<file path="src/rtl/pong_game_ctrl.sv">
// rtl/pong_game_ctrl.sv - frame-rate pong sequencer: scoring, serve ownership, ball direction, beeps
// Optional feature macro: PONG_AUTOSERVE_EN (serve automatically after AUTOSERVE_FRAMES idle frames)
module pong_game_ctrl #(
    parameter int         WIN_SCORE        = 7,
    parameter int         SCORE_W          = 4,
    parameter logic [9:0] X_MIN            = 10'd8,
    parameter logic [9:0] X_MAX            = 10'd624,
    parameter int         POINT_FRAMES     = 60,
    parameter int         BEEP_FRAMES      = 8,
    parameter int         AUTOSERVE_FRAMES = 180
) (
    input  logic               clk,
    input  logic               rst_n,
    input  logic               frame_tick,
    input  logic [9:0]         ball_x,
    input  logic               p1_srv,
    input  logic               p2_srv,
    input  logic               p1_hit,
    input  logic               p2_hit,
    output logic               ball_run,
    output logic               ball_dir,
    output logic               ball_reset,
    output logic [1:0]         serve_side,
    output logic [SCORE_W-1:0] score_p1,
    output logic [SCORE_W-1:0] score_p2,
    output logic [1:0]         state,
    output logic               game_over,
    output logic               winner,
    output logic               beep_lo,
    output logic               beep_hi
);
    typedef enum logic [1:0] {
        S_SERVE = 2'd0,
        S_RALLY = 2'd1,
        S_POINT = 2'd2,
        S_OVER  = 2'd3
    } state_t;

    localparam int PAUSE_W = $clog2(POINT_FRAMES + 1);
    localparam int BEEP_W  = $clog2(2 * BEEP_FRAMES + 1);
    localparam logic [SCORE_W-1:0] WIN_S      = SCORE_W'(WIN_SCORE);
    localparam logic [PAUSE_W-1:0] PAUSE_LOAD = PAUSE_W'(POINT_FRAMES);
    localparam logic [BEEP_W-1:0]  BEEP_SHORT = BEEP_W'(BEEP_FRAMES);
    localparam logic [BEEP_W-1:0]  BEEP_LONG  = BEEP_W'(2 * BEEP_FRAMES);

    state_t               st_q, st_d;
    logic [1:0]           side_q, side_d;
    logic [SCORE_W-1:0]   sc1_q, sc1_d, sc2_q, sc2_d;
    logic                 run_q, run_d, dir_q, dir_d, brst_q, brst_d;
    logic                 win_q, win_d, scorer_q, scorer_d;
    logic                 prev1_q, prev2_q;
    logic [PAUSE_W-1:0]   pause_q, pause_d;
    logic [BEEP_W-1:0]    beep_cnt_q, beep_cnt_d;
    logic                 tone_hi_q, tone_hi_d;
    logic                 auto_fire;

`ifdef PONG_AUTOSERVE_EN
    localparam int AUTO_W = $clog2(AUTOSERVE_FRAMES + 1);
    logic [AUTO_W-1:0] auto_q, auto_d;
    assign auto_fire = frame_tick && (auto_q == AUTO_W'(AUTOSERVE_FRAMES - 1));
`else
    assign auto_fire = (AUTOSERVE_FRAMES < 0);
`endif

    always_comb begin
        st_d       = st_q;
        side_d     = side_q;
        sc1_d      = sc1_q;
        sc2_d      = sc2_q;
        run_d      = run_q;
        dir_d      = dir_q;
        brst_d     = 1'b0;
        win_d      = win_q;
        scorer_d   = scorer_q;
        pause_d    = pause_q;
        tone_hi_d  = tone_hi_q;
        beep_cnt_d = (frame_tick && beep_cnt_q != '0) ? beep_cnt_q - BEEP_W'(1) : beep_cnt_q;

        case (st_q)
            S_SERVE: begin
                // Serve direction follows ownership: P1 serves rightwards, P2 leftwards
                if ((p1_srv && side_q[1]) || (p2_srv && side_q[0]) || auto_fire) begin
                    st_d   = S_RALLY;
                    dir_d  = side_q[1];
                    side_d = 2'b00;
                    run_d  = 1'b1;
                end
            end
            S_RALLY: begin
                if (frame_tick) begin
                    if (p1_hit && !dir_q) begin
                        dir_d      = 1'b1;
                        tone_hi_d  = 1'b0;
                        beep_cnt_d = BEEP_SHORT;
                    end else if (p2_hit && dir_q) begin
                        dir_d      = 1'b0;
                        tone_hi_d  = 1'b1;
                        beep_cnt_d = BEEP_SHORT;
                    end else if ((ball_x <= X_MIN && !dir_q) || (ball_x >= X_MAX && dir_q)) begin
                        if (dir_q) begin
                            sc1_d = (sc1_q == WIN_S) ? sc1_q : sc1_q + SCORE_W'(1);
                        end else begin
                            sc2_d = (sc2_q == WIN_S) ? sc2_q : sc2_q + SCORE_W'(1);
                        end
                        scorer_d   = !dir_q;
                        st_d       = S_POINT;
                        run_d      = 1'b0;
                        pause_d    = PAUSE_LOAD;
                        tone_hi_d  = 1'b0;
                        beep_cnt_d = BEEP_LONG;
                    end
                end
            end
            S_POINT: begin
                if (frame_tick) begin
                    if (pause_q != '0) begin
                        pause_d = pause_q - PAUSE_W'(1);
                    end else if ((scorer_q ? sc2_q : sc1_q) == WIN_S) begin
                        st_d  = S_OVER;
                        win_d = scorer_q;
                    end else begin
                        st_d   = S_SERVE;
                        brst_d = 1'b1;
                        side_d = scorer_q ? 2'b10 : 2'b01;
                    end
                end
            end
            S_OVER: begin
                if ((p1_srv && !prev1_q) || (p2_srv && !prev2_q)) begin
                    st_d   = S_SERVE;
                    sc1_d  = '0;
                    sc2_d  = '0;
                    win_d  = 1'b0;
                    side_d = 2'b01;
                    brst_d = 1'b1;
                end
            end
            default: st_d = S_SERVE;
        endcase

`ifdef PONG_AUTOSERVE_EN
        auto_d = (st_q == S_SERVE && st_d == S_SERVE) ? auto_q + AUTO_W'(frame_tick) : '0;
`endif
    end

    always_ff @(posedge clk or negedge rst_n) begin
        if (!rst_n) begin
            st_q       <= S_SERVE;
            side_q     <= 2'b01;
            sc1_q      <= '0;
            sc2_q      <= '0;
            run_q      <= 1'b0;
            dir_q      <= 1'b0;
            brst_q     <= 1'b0;
            win_q      <= 1'b0;
            scorer_q   <= 1'b0;
            prev1_q    <= 1'b0;
            prev2_q    <= 1'b0;
            pause_q    <= '0;
            beep_cnt_q <= '0;
            tone_hi_q  <= 1'b0;
`ifdef PONG_AUTOSERVE_EN
            auto_q     <= '0;
`endif
        end else begin
            st_q       <= st_d;
            side_q     <= side_d;
            sc1_q      <= sc1_d;
            sc2_q      <= sc2_d;
            run_q      <= run_d;
            dir_q      <= dir_d;
            brst_q     <= brst_d;
            win_q      <= win_d;
            scorer_q   <= scorer_d;
            prev1_q    <= p1_srv;
            prev2_q    <= p2_srv;
            pause_q    <= pause_d;
            beep_cnt_q <= beep_cnt_d;
            tone_hi_q  <= tone_hi_d;
`ifdef PONG_AUTOSERVE_EN
            auto_q     <= auto_d;
`endif
        end
    end

    assign ball_run   = run_q;
    assign ball_dir   = dir_q;
    assign ball_reset = brst_q;
    assign serve_side = side_q;
    assign score_p1   = sc1_q;
    assign score_p2   = sc2_q;
    assign state      = st_q;
    assign game_over  = (st_q == S_OVER);
    assign winner     = win_q;
    assign beep_lo    = (beep_cnt_q != '0) && !tone_hi_q;
    assign beep_hi    = (beep_cnt_q != '0) && tone_hi_q;
endmodule

</file>
<file path="config.mk">
export PLATFORM = ihp-sg13g2
export DESIGN_NAME = pong_game_ctrl
export DESIGN_NICKNAME = d
export VERILOG_FILES = /design/src/rtl/pong_game_ctrl.sv
export SDC_FILE = /design/constraint.sdc
export NUM_CORES = 1
export LEC_CHECK = 0
export BUFFER_PORTS_ARGS = -buffer_cell sg13g2_buf_2
export CORE_MARGIN = 20
export CORE_UTILIZATION = 58
export DETAILED_ROUTE_END_ITERATION = 16
export PLACE_DENSITY = 0.84
export RECOVER_POWER = 50
export SYNTH_ARGS = -nofsm -noshare
export SYNTH_HDL_FRONTEND = slang
export SYNTH_SLANG_ARGS = --single-unit
</file>
<file path="constraint.sdc">
create_clock -name clk -period 2.1 [get_ports clk]
set_clock_uncertainty 0.1 [all_clocks]
set_input_delay 0.315 -clock clk [delete_from_list [all_inputs] [get_ports clk]]
set_output_delay 0.315 -clock clk [all_outputs]
set_load 0.02 [all_outputs]
</file>
==> results of run 1 <==
==> sequential cells by signal (all words and copies together), names as in the netlist, 2 cells and up <==
name and cells:
beep_cnt_q 5, state 2, serve_side 2, score_p2 4, score_p1 4, pause_q 6
==> power by group through the flow <==
stage,Clock [mW],Sequential (mW),Combinational [mW]
after global routing,0.324,1.23,0.754
after global placement,0,1.21,0.655
after detailed placement,0,1.22,0.684
after floorplan,0,1.24,0.418
final,0.292,1.21,0.681
after CTS,0.296,1.21,0.691
==> Yosys cell counts (3+ instances only) <==
cell type / n
a21o_1: 4
a21oi_1: 12
a21oi_2: 3
a221oi_1: 4
a22oi_1: 7
and2_1: 12
dfrbpq_1: 31
inv_1: 15
mux2_1: 3
nand2_1: 14
nand2b_1: 6
nand3_1: 8
nand3b_1: 3
nor2_1: 18
nor2b_1: 11
nor3_1: 7
nor3_2: 3
nor4_1: 4
o21ai_1: 21
or2_1: 3
or3_1: 3
==> final cells by class <==
| class | count | share of cell area [%] |
|---|---|---|
| multi-input cells | 156 | 42.4 |
| flip-flops and latches | 31 | 41.7 |
| repair buffers | 43 | 9.83 |
| clock buffers | 9 | 3.59 |
| inverters | 15 | 2.24 |
| clock inverters | 1 | 0.150 |
==> stage by stage <==
| stage | instances | setup WS [ns] | utilization (%) | hold slack [ns] | power, mW |
|---|---|---|---|---|---|
| after floorplan | 205 | 0.886 | - | 0.173 | 1.65 |
| after global placement | 245 | 0.743 | 70.4 | 0.174 | 1.86 |
| after detailed placement | 245 | 0.678 | 70.4 | 0.182 | 1.90 |
| after CTS | 255 | 0.609 | 73.2 | 0.0854 | 2.20 |
| after global routing | 255 | 0.512 | 72.8 | 0.0782 | 2.31 |
| final | 255 | 0.619 | 72.8 | 0.101 | 2.19 |
==> per-layer routing <==
| metal | track usage, % | routed length (µm) |
|---|---|---|
| Metal3 | 10.6 | 2690 |
| Metal5 | 0 | 0 |
| Metal4 | 0.151 | 214 |
| Metal2 | 19.7 | 3600 |
==> final timing paths <==
| kind | to | startpoint | cells after the start | slack, ns |
|---|---|---|---|---|
| min in group asynchronous | state[1]$_DFFE_PN0P_ | rst_n | 1 | 0.30 |
| worst max register to register | score_p1[1]$_DFFE_PN0P_ | state[1]$_DFFE_PN0P_ | 6 | 0.67 |
| worst min-delay path | prev2_q$_DFF_PN0_ | p2_srv | 1 | 0.10 |
| worst min register to register | ball_run$_DFFE_PN0P_ | ball_run$_DFFE_PN0P_ | 2 | 0.19 |
| max in group asynchronous | tone_hi_q$_DFFE_PN0P_ | rst_n | 3 | 1.10 |
| worst max-delay path | beep_lo | beep_cnt_q[0]$_DFF_PN0_ | 4 | 0.62 |
==> kinds of logic after synthesis <==
| group | after synthesis | synth area share (%) |
|---|---|---|
| AOI/OAI and AO/OA | 51 | 16.6 |
| xor gates and xnor gates | 1 | 0.456 |
| buffers and inverters | 18 | 3.76 |
| DFF | 31 | 47.7 |
| muxes | 3 | 1.71 |
| and+or+nand+nor | 101 | 29.8 |
==> cell usage in the layout (no fill, tap or decap), drive strengths merged <==
master and count:
nor4 5, and3 2, and2 12, nand3b 3, a21o 4, dfrbpq 31
a221oi 4, nand3 8, nor3 10, nor2b 11, or2 3, mux2 3
inv 16, nand4 2, nand2b 7, o21ai 21, a22oi 7, nor2 20
and4 1, or3 3, xnor2 1, a21oi 15, buf 52, nand2 14
==> out/metrics.yaml, run 1 <==
yosys:
  ys_ff_latch: 31
  synth_cells: 205
  syn_nets: 222
  yosysUniqueCellTypes: 30
  synth_area_leader_cell: "dfrbpq_1"
  synth_flop_cell: "dfrbpq_1"
  ys_seq_area_share_pct: 47.7
  synthTopCellsByArea: "dfrbpq_1 48%, o21ai_1 6.0%, nor2_1 4.1%"
  synth_top_area_share_pct: 47.7
  avgSynthCellArea_um2: 15.5
  ys_warn_count: 1
  syn-cell-area_um2: 3180
setup_path:
  start_kind: "flip-flop"
  slowest_stage: "nor4_1"
  cp_top_family: "simple AND/OR/NAND/NOR gates"
  worst-setup-path-type: "flip-flop to output port"
  required_ns: 1.68
  crit_path_end_kind: "output port"
  worstPathMaxFanout: 6
  cp_num_buf_inv: 1
  cpPeakStageDelay_ns: 0.26
  cp.arrival_ns: 1.07
  path_cells: "nor4_1 > nor2b_1 > nor2_1 > buf_2"
floorplanning:
  die-width_um: 114
  core_um2: 5000
  pin_count: 36
  die_area_um2: 13000
  start_util_pct: 63.7
  row_count: 18
  chipHeight_um: 114
  nWellTaps: 0
route:
  dr.pass1.iters: 4
  drcViolationCount: 0
  drtIter0Drc: 152
  num_vias: 1660
  wl_per_cell_um: 25.5
  postRouteAntennaNets: 0
  vias_per_cell: 6.51
  totalWireLength_mm: 6.50
power_and_ir_drop:
  power_frac_clock_pct: 13.4
  switching_share_pct: 31.3
  p_int_mw: 1.50
  leakagePower_nw: 103
  power_frac_comb_pct: 31.1
  pwr-share-seq_pct: 55.5
  power_switching_uw: 685
  vdd_drop_max_uv: 5760
  powerDensity_nw_per_um2: 601
global_routing:
  grt_pass1_wl_mm: 10.2
  grt_max_degree: 9
  grt_pass1_vias: 1657
  grt_overflow_total: 0
  grt_usage_pct: 7.32
  antenna_found_initial: 0
clock_tree:
  cts_buffers: 9
  post_cts.repair.setup_buffers: 0
  clk_pin_slew_ns: 0.04
  clockRootBuffer: "buf_4"
  worstSkewPairLatency_ns: 0.22
  htreeDepth: 3
  cts_tree: "done"
  ctsLongestPathBuffers: 2
  clock-sinks: 31
  cts_hold_buffers: 0
  cts-resized-gates: 0
finish:
  seqCellArea_um2: 1520
  fin_area_um2: 3640
  area_growth_pct: 14.3
  nNetsFinal: 273
  fillers: 250
  diodes: 0
  multiInputGateArea_um2: 1540
  drive_gt1_share_pct: 17.3
placed_design:
  place.port_buffers: 35
  place_congestion: 0.474
  dpl_cell_area_um2: 3520
  place_hpwl_mm: 5.18
timing:
  hold_viol: 0
  drv_fanout: 0
  drv_slew: 0
  fin_crit_sh_pct: 70.5
  fin_crit_ns: 1.48
  fmax_mhz: 675
  slew_headroom_pct: 89.0
  rsz0062_at_grt: "false"
  fin_setup_tns_ns: 0
  setup_viol: 0
  worst_pin_slew_ns: 0.275
flow_run:
  cap_violations: 0
status:
  status: "finished clean"
min_path:
  hp-class: "input pin to flip-flop"
Note: power is estimated with default switching activity, not from simulation.
==> inputs of run 2 (changes only) <==
--- a/config.mk
+++ b/config.mk
@@ -5,11 +5,12 @@
 export SDC_FILE = /design/constraint.sdc
 export NUM_CORES = 1
 export LEC_CHECK = 0
+export ABC_AREA = 1
 export BUFFER_PORTS_ARGS = -buffer_cell sg13g2_buf_2
 export CORE_MARGIN = 20
-export CORE_UTILIZATION = 58
+export CORE_UTILIZATION = 56
 export DETAILED_ROUTE_END_ITERATION = 16
-export PLACE_DENSITY = 0.84
+export PLACE_DENSITY = 0.81
 export RECOVER_POWER = 50
 export SYNTH_ARGS = -nofsm -noshare
 export SYNTH_HDL_FRONTEND = slang
==> constraint.sdc (replaced) <==
create_clock -name clk -period 1.4 [get_ports clk]
set_clock_uncertainty 0.1 [all_clocks]
set_input_delay 0.21 -clock clk [delete_from_list [all_inputs] [get_ports clk]]
set_output_delay 0.21 -clock clk [all_outputs]
set_load 0.02 [all_outputs]
==> run 2 against run 1 <==
  * Sequential share of layout area down 2.7 points
  * Total power up 76%
  * Final cell count up 23%
  * Clock power up 51%
  * Sequential power up 59%
  * Final area up 7.4%
  * Critical path depth up 5
  * Largest cell class unchanged
  * Critical path type is now input pin to flip-flop
  * Routed wire length down 3.1%
  * Die area up 6.2%
  * Clock-buffer cell count unchanged
  * Worst hold slack worse by 0.042 ns
==> out/metrics.yaml, run 2 <==
yosys:
  syn-cell-area_um2: 3370  # +5.8%
  ys_seq_area_share_pct: 45.1  # -2.6 points
  ys_warn_count: 1  # unchanged
  ys_ff_latch: 31  # unchanged
  yosysUniqueCellTypes: 22  # -27%
  avgSynthCellArea_um2: 13.2  # -15%
  synthTopCellsByArea: "dfrbpq_1 45%, nand2_1 15%, nand3_1 6.5%"
  synth_cells: 256  # +25%
  synth_flop_cell: "dfrbpq_1"
  synth_area_leader_cell: "dfrbpq_1"
  synth_common_cells: "71 x nand2_1, 31 x dfrbpq_1, 27 x inv_1"
  synth_top_area_share_pct: 45.1  # -2.6 points
  syn_nets: 273  # +23%
  synth.most_common_cell: "nand2_1"
route:
  dr.pass1.iters: 4  # unchanged
  totalWireLength_mm: 6.30  # -3.1%
  drcViolationCount: 0  # unchanged
  postRouteAntennaNets: 0  # unchanged
  dr_wl_metal4_um: 85  # -60%
  drtIter0Drc: 112  # -26%
  metal2Wirelength_mm: 3.51  # -2.5%
  vias_per_cell: 5.58  # -14%
  wl_metal3_mm: 2.71  # +0.56%
  num_vias: 1752  # +5.5%
  wl_per_cell_um: 20.1  # -21%
setup_path:
  r2r_slack_ns: 0.13  # -0.54 ns
  r2r-end: "pause_q[5]$_DFFE_PN0P_"
  start_kind: "input pin"
  critPathMostFrequentCell: "nand2_1"
  r2r_start: "ball_dir$_DFFE_PN0P_"
  slowest_stage: "dlygate4sd3_1"
  cp_top_family: "buffers and inverters"
  worstPathMaxFanout: 5  # -1
  crit_path_end_kind: "flip-flop"
  worst-setup-path-type: "input pin to flip-flop"
  required_ns: 1.39  # -0.29 ns
  reg2regPathDepth: 7  # +1
  path_cells: "dlygate4sd3_1 > buf_2 > a22oi_1 > nand2_2 > nor2b_1 > nand2_1 > inv_1 > nand2_1 > o21ai_1"
  cp.arrival_ns: 1.31  # +0.24 ns
  cpPeakStageDelay_ns: 0.35  # +0.09 ns
  cp_num_buf_inv: 3  # +2
  critical_path_depth: 9  # +5
clock_tree:
  clk_pin_slew_ns: 0.04  # about the same
  worstSkewPairLatency_ns: 0.22  # about the same
  cts_tree: "done"
  clockRootBuffer: "buf_4"
  clock-sinks: 31  # unchanged
  cts_buffers: 9  # unchanged
  ctsLongestPathBuffers: 2  # unchanged
  post_cts.repair.setup_buffers: 0  # unchanged
  htreeDepth: 3  # unchanged
min_path:
  hold_depth: 2  # +1
  min_from: "frame_tick"
  hp-class: "input pin to flip-flop"
  min_to: "beep_cnt_q[0]$_DFF_PN0_"
floorplanning:
  start_util_pct: 60.7  # -3.0 points
  row_count: 19  # +1
  nWellTaps: 0  # unchanged
  core_um2: 5550  # +11%
  die_area_um2: 13800  # +6.2%
  pin_count: 36  # unchanged
  die-width_um: 118  # +3.0%
  chipHeight_um: 118  # +3.0%
flow_run:
  cap_violations: 0  # unchanged
timing:
  fin_setup_tns_ns: 0  # unchanged
  setup_viol: 0  # unchanged
  drv_fanout: 0  # unchanged
  worst_pin_slew_ns: 0.219  # -0.0563 ns
  fmax_mhz: 756
  hold_viol: 0  # unchanged
  slew_headroom_pct: 91.3  # +2.2 points
  rsz0062_at_grt: "false"
  fin_crit_sh_pct: 94.4
  fin_crit_ns: 1.32
  drv_slew: 0  # unchanged
power_and_ir_drop:
  powerDensity_nw_per_um2: 987  # +64%
  leakagePower_nw: 120  # +16%
  vdd_drop_max_uv: 19400  # +240%
  p_total_mw: 3.86  # +76%
finish:
  nNetsFinal: 332  # +22%
  reg_top3: "pause_q x6, beep_cnt_q x5"
  fillers: 292  # +17%
  largest_reg_flops: 6  # unchanged
  drive_gt1_share_pct: 19.7  # +2.5 points
  mostFrequentLayoutCells: "71 x nand2_1, 28 x inv_1, 28 x dfrbpq_1, 27 x buf_2, 24 x nand3_1"
  fin_cells: 314  # +23%
  final_common_cell: "nand2_1"
  diodes: 0  # unchanged
  area_growth_pct: 16.1
  utilization_pct: 70.4  # -2.4 points
  top_register: "pause_q"
global_routing:
  grt_pass1_vias: 1733  # +4.6%
  grt_overflow_total: 0  # unchanged
  grt_pass1_wl_mm: 10.5  # +2.2%
  antenna_found_initial: 0  # unchanged
  grt_usage_pct: 6.81  # -0.52 points
  grt_max_degree: 9  # unchanged
status:
  status: "finished clean"
placed_design:
  place_hpwl_mm: 4.86  # -6.1%
  place.port_buffers: 35  # unchanged
  dp.cells: 302  # +23%
  place_congestion: 0.504  # +6.4%
## run 2: cell families (layout without fill, tap and decap cells)
logic type | after synthesis | count (layout) | synth area share [%]
simple gates | 152 | 152 | 37.2
compound gates | 35 | 35 | 9.81
buf+inv | 35 | 93 | 6.57
flops | 31 | 31 | 45.1
xor+xnor | 3 | 3 | 1.29
## run 2: layer usage
metal	track usage, %	part of all wire [%]	up-vias
Metal5	0	0.048	-
Metal4	0	1.3	2
Metal3	10.3	43	14
Metal2	17.8	56	771
Metal1	-	-	965
## run 2: layout make-up
| type | count | area (µm²) | area share [%] |
|---|---|---|---|
| multi-input combinational | 190 | 1630 | 41.6 |
| sequential | 31 | 1520 | 39.0 |
| timing repair buffer | 49 | 423 | 10.8 |
| inverter | 34 | 198 | 5.06 |
| clock buffer | 9 | 131 | 3.34 |
| clock inverter | 1 | 5.44 | 0.139 |
## run 2: stage by stage
stage / worst slack [ns] / hold slack [ns] / instance area (µm²)
after floorplan: 0.217 / 0.142 / 3370
after CTS: 0.0864 / 0.0499 / 3920
after global routing: 0.00776 / 0.0412 / 3910
after detailed placement: 0.108 / 0.179 / 3760
final: 0.0780 / 0.0594 / 3910
after global placement: 0.143 / 0.173 / 3760
## run 2: worst max-delay path by stage
stage | from | slack, ns | endpoint
3_3_place_gp | ball_x[7] | 0.14 | pause_q[5]$_DFFE_PN0P_
5_1_grt | score_p2[0]$_DFFE_PN0P_ | 0.008 | winner$_DFFE_PN0P_
3_5_place_dp | ball_x[5] | 0.11 | pause_q[5]$_DFFE_PN0P_
2_1_floorplan | ball_dir$_DFFE_PN0P_ | 0.22 | pause_q[0]$_DFFE_PN0P_
6_report | p1_srv | 0.08 | score_p1[2]$_DFFE_PN0P_
4_1_cts | p1_srv | 0.09 | score_p1[2]$_DFFE_PN0P_
## run 2: repair_timing
item,in CTS,in global routing
setup endpoints to repair,0,2
endpoints found under the hold margin,2,0
resized for setup,0,3
hold buffers,2,0
## run 2: worst register-to-register path, delay by kind of cell (launching register included)
kind            cells  stage delay, ns
flops               1            0.25
compound gates      3            0.39
simple gates        2            0.17
buf+inv             2            0.23
## run 2: power breakdown
group          internal [mW]  switching, mW
registers               1.70          0.213
logic                  0.551          0.947
clock network          0.236          0.205
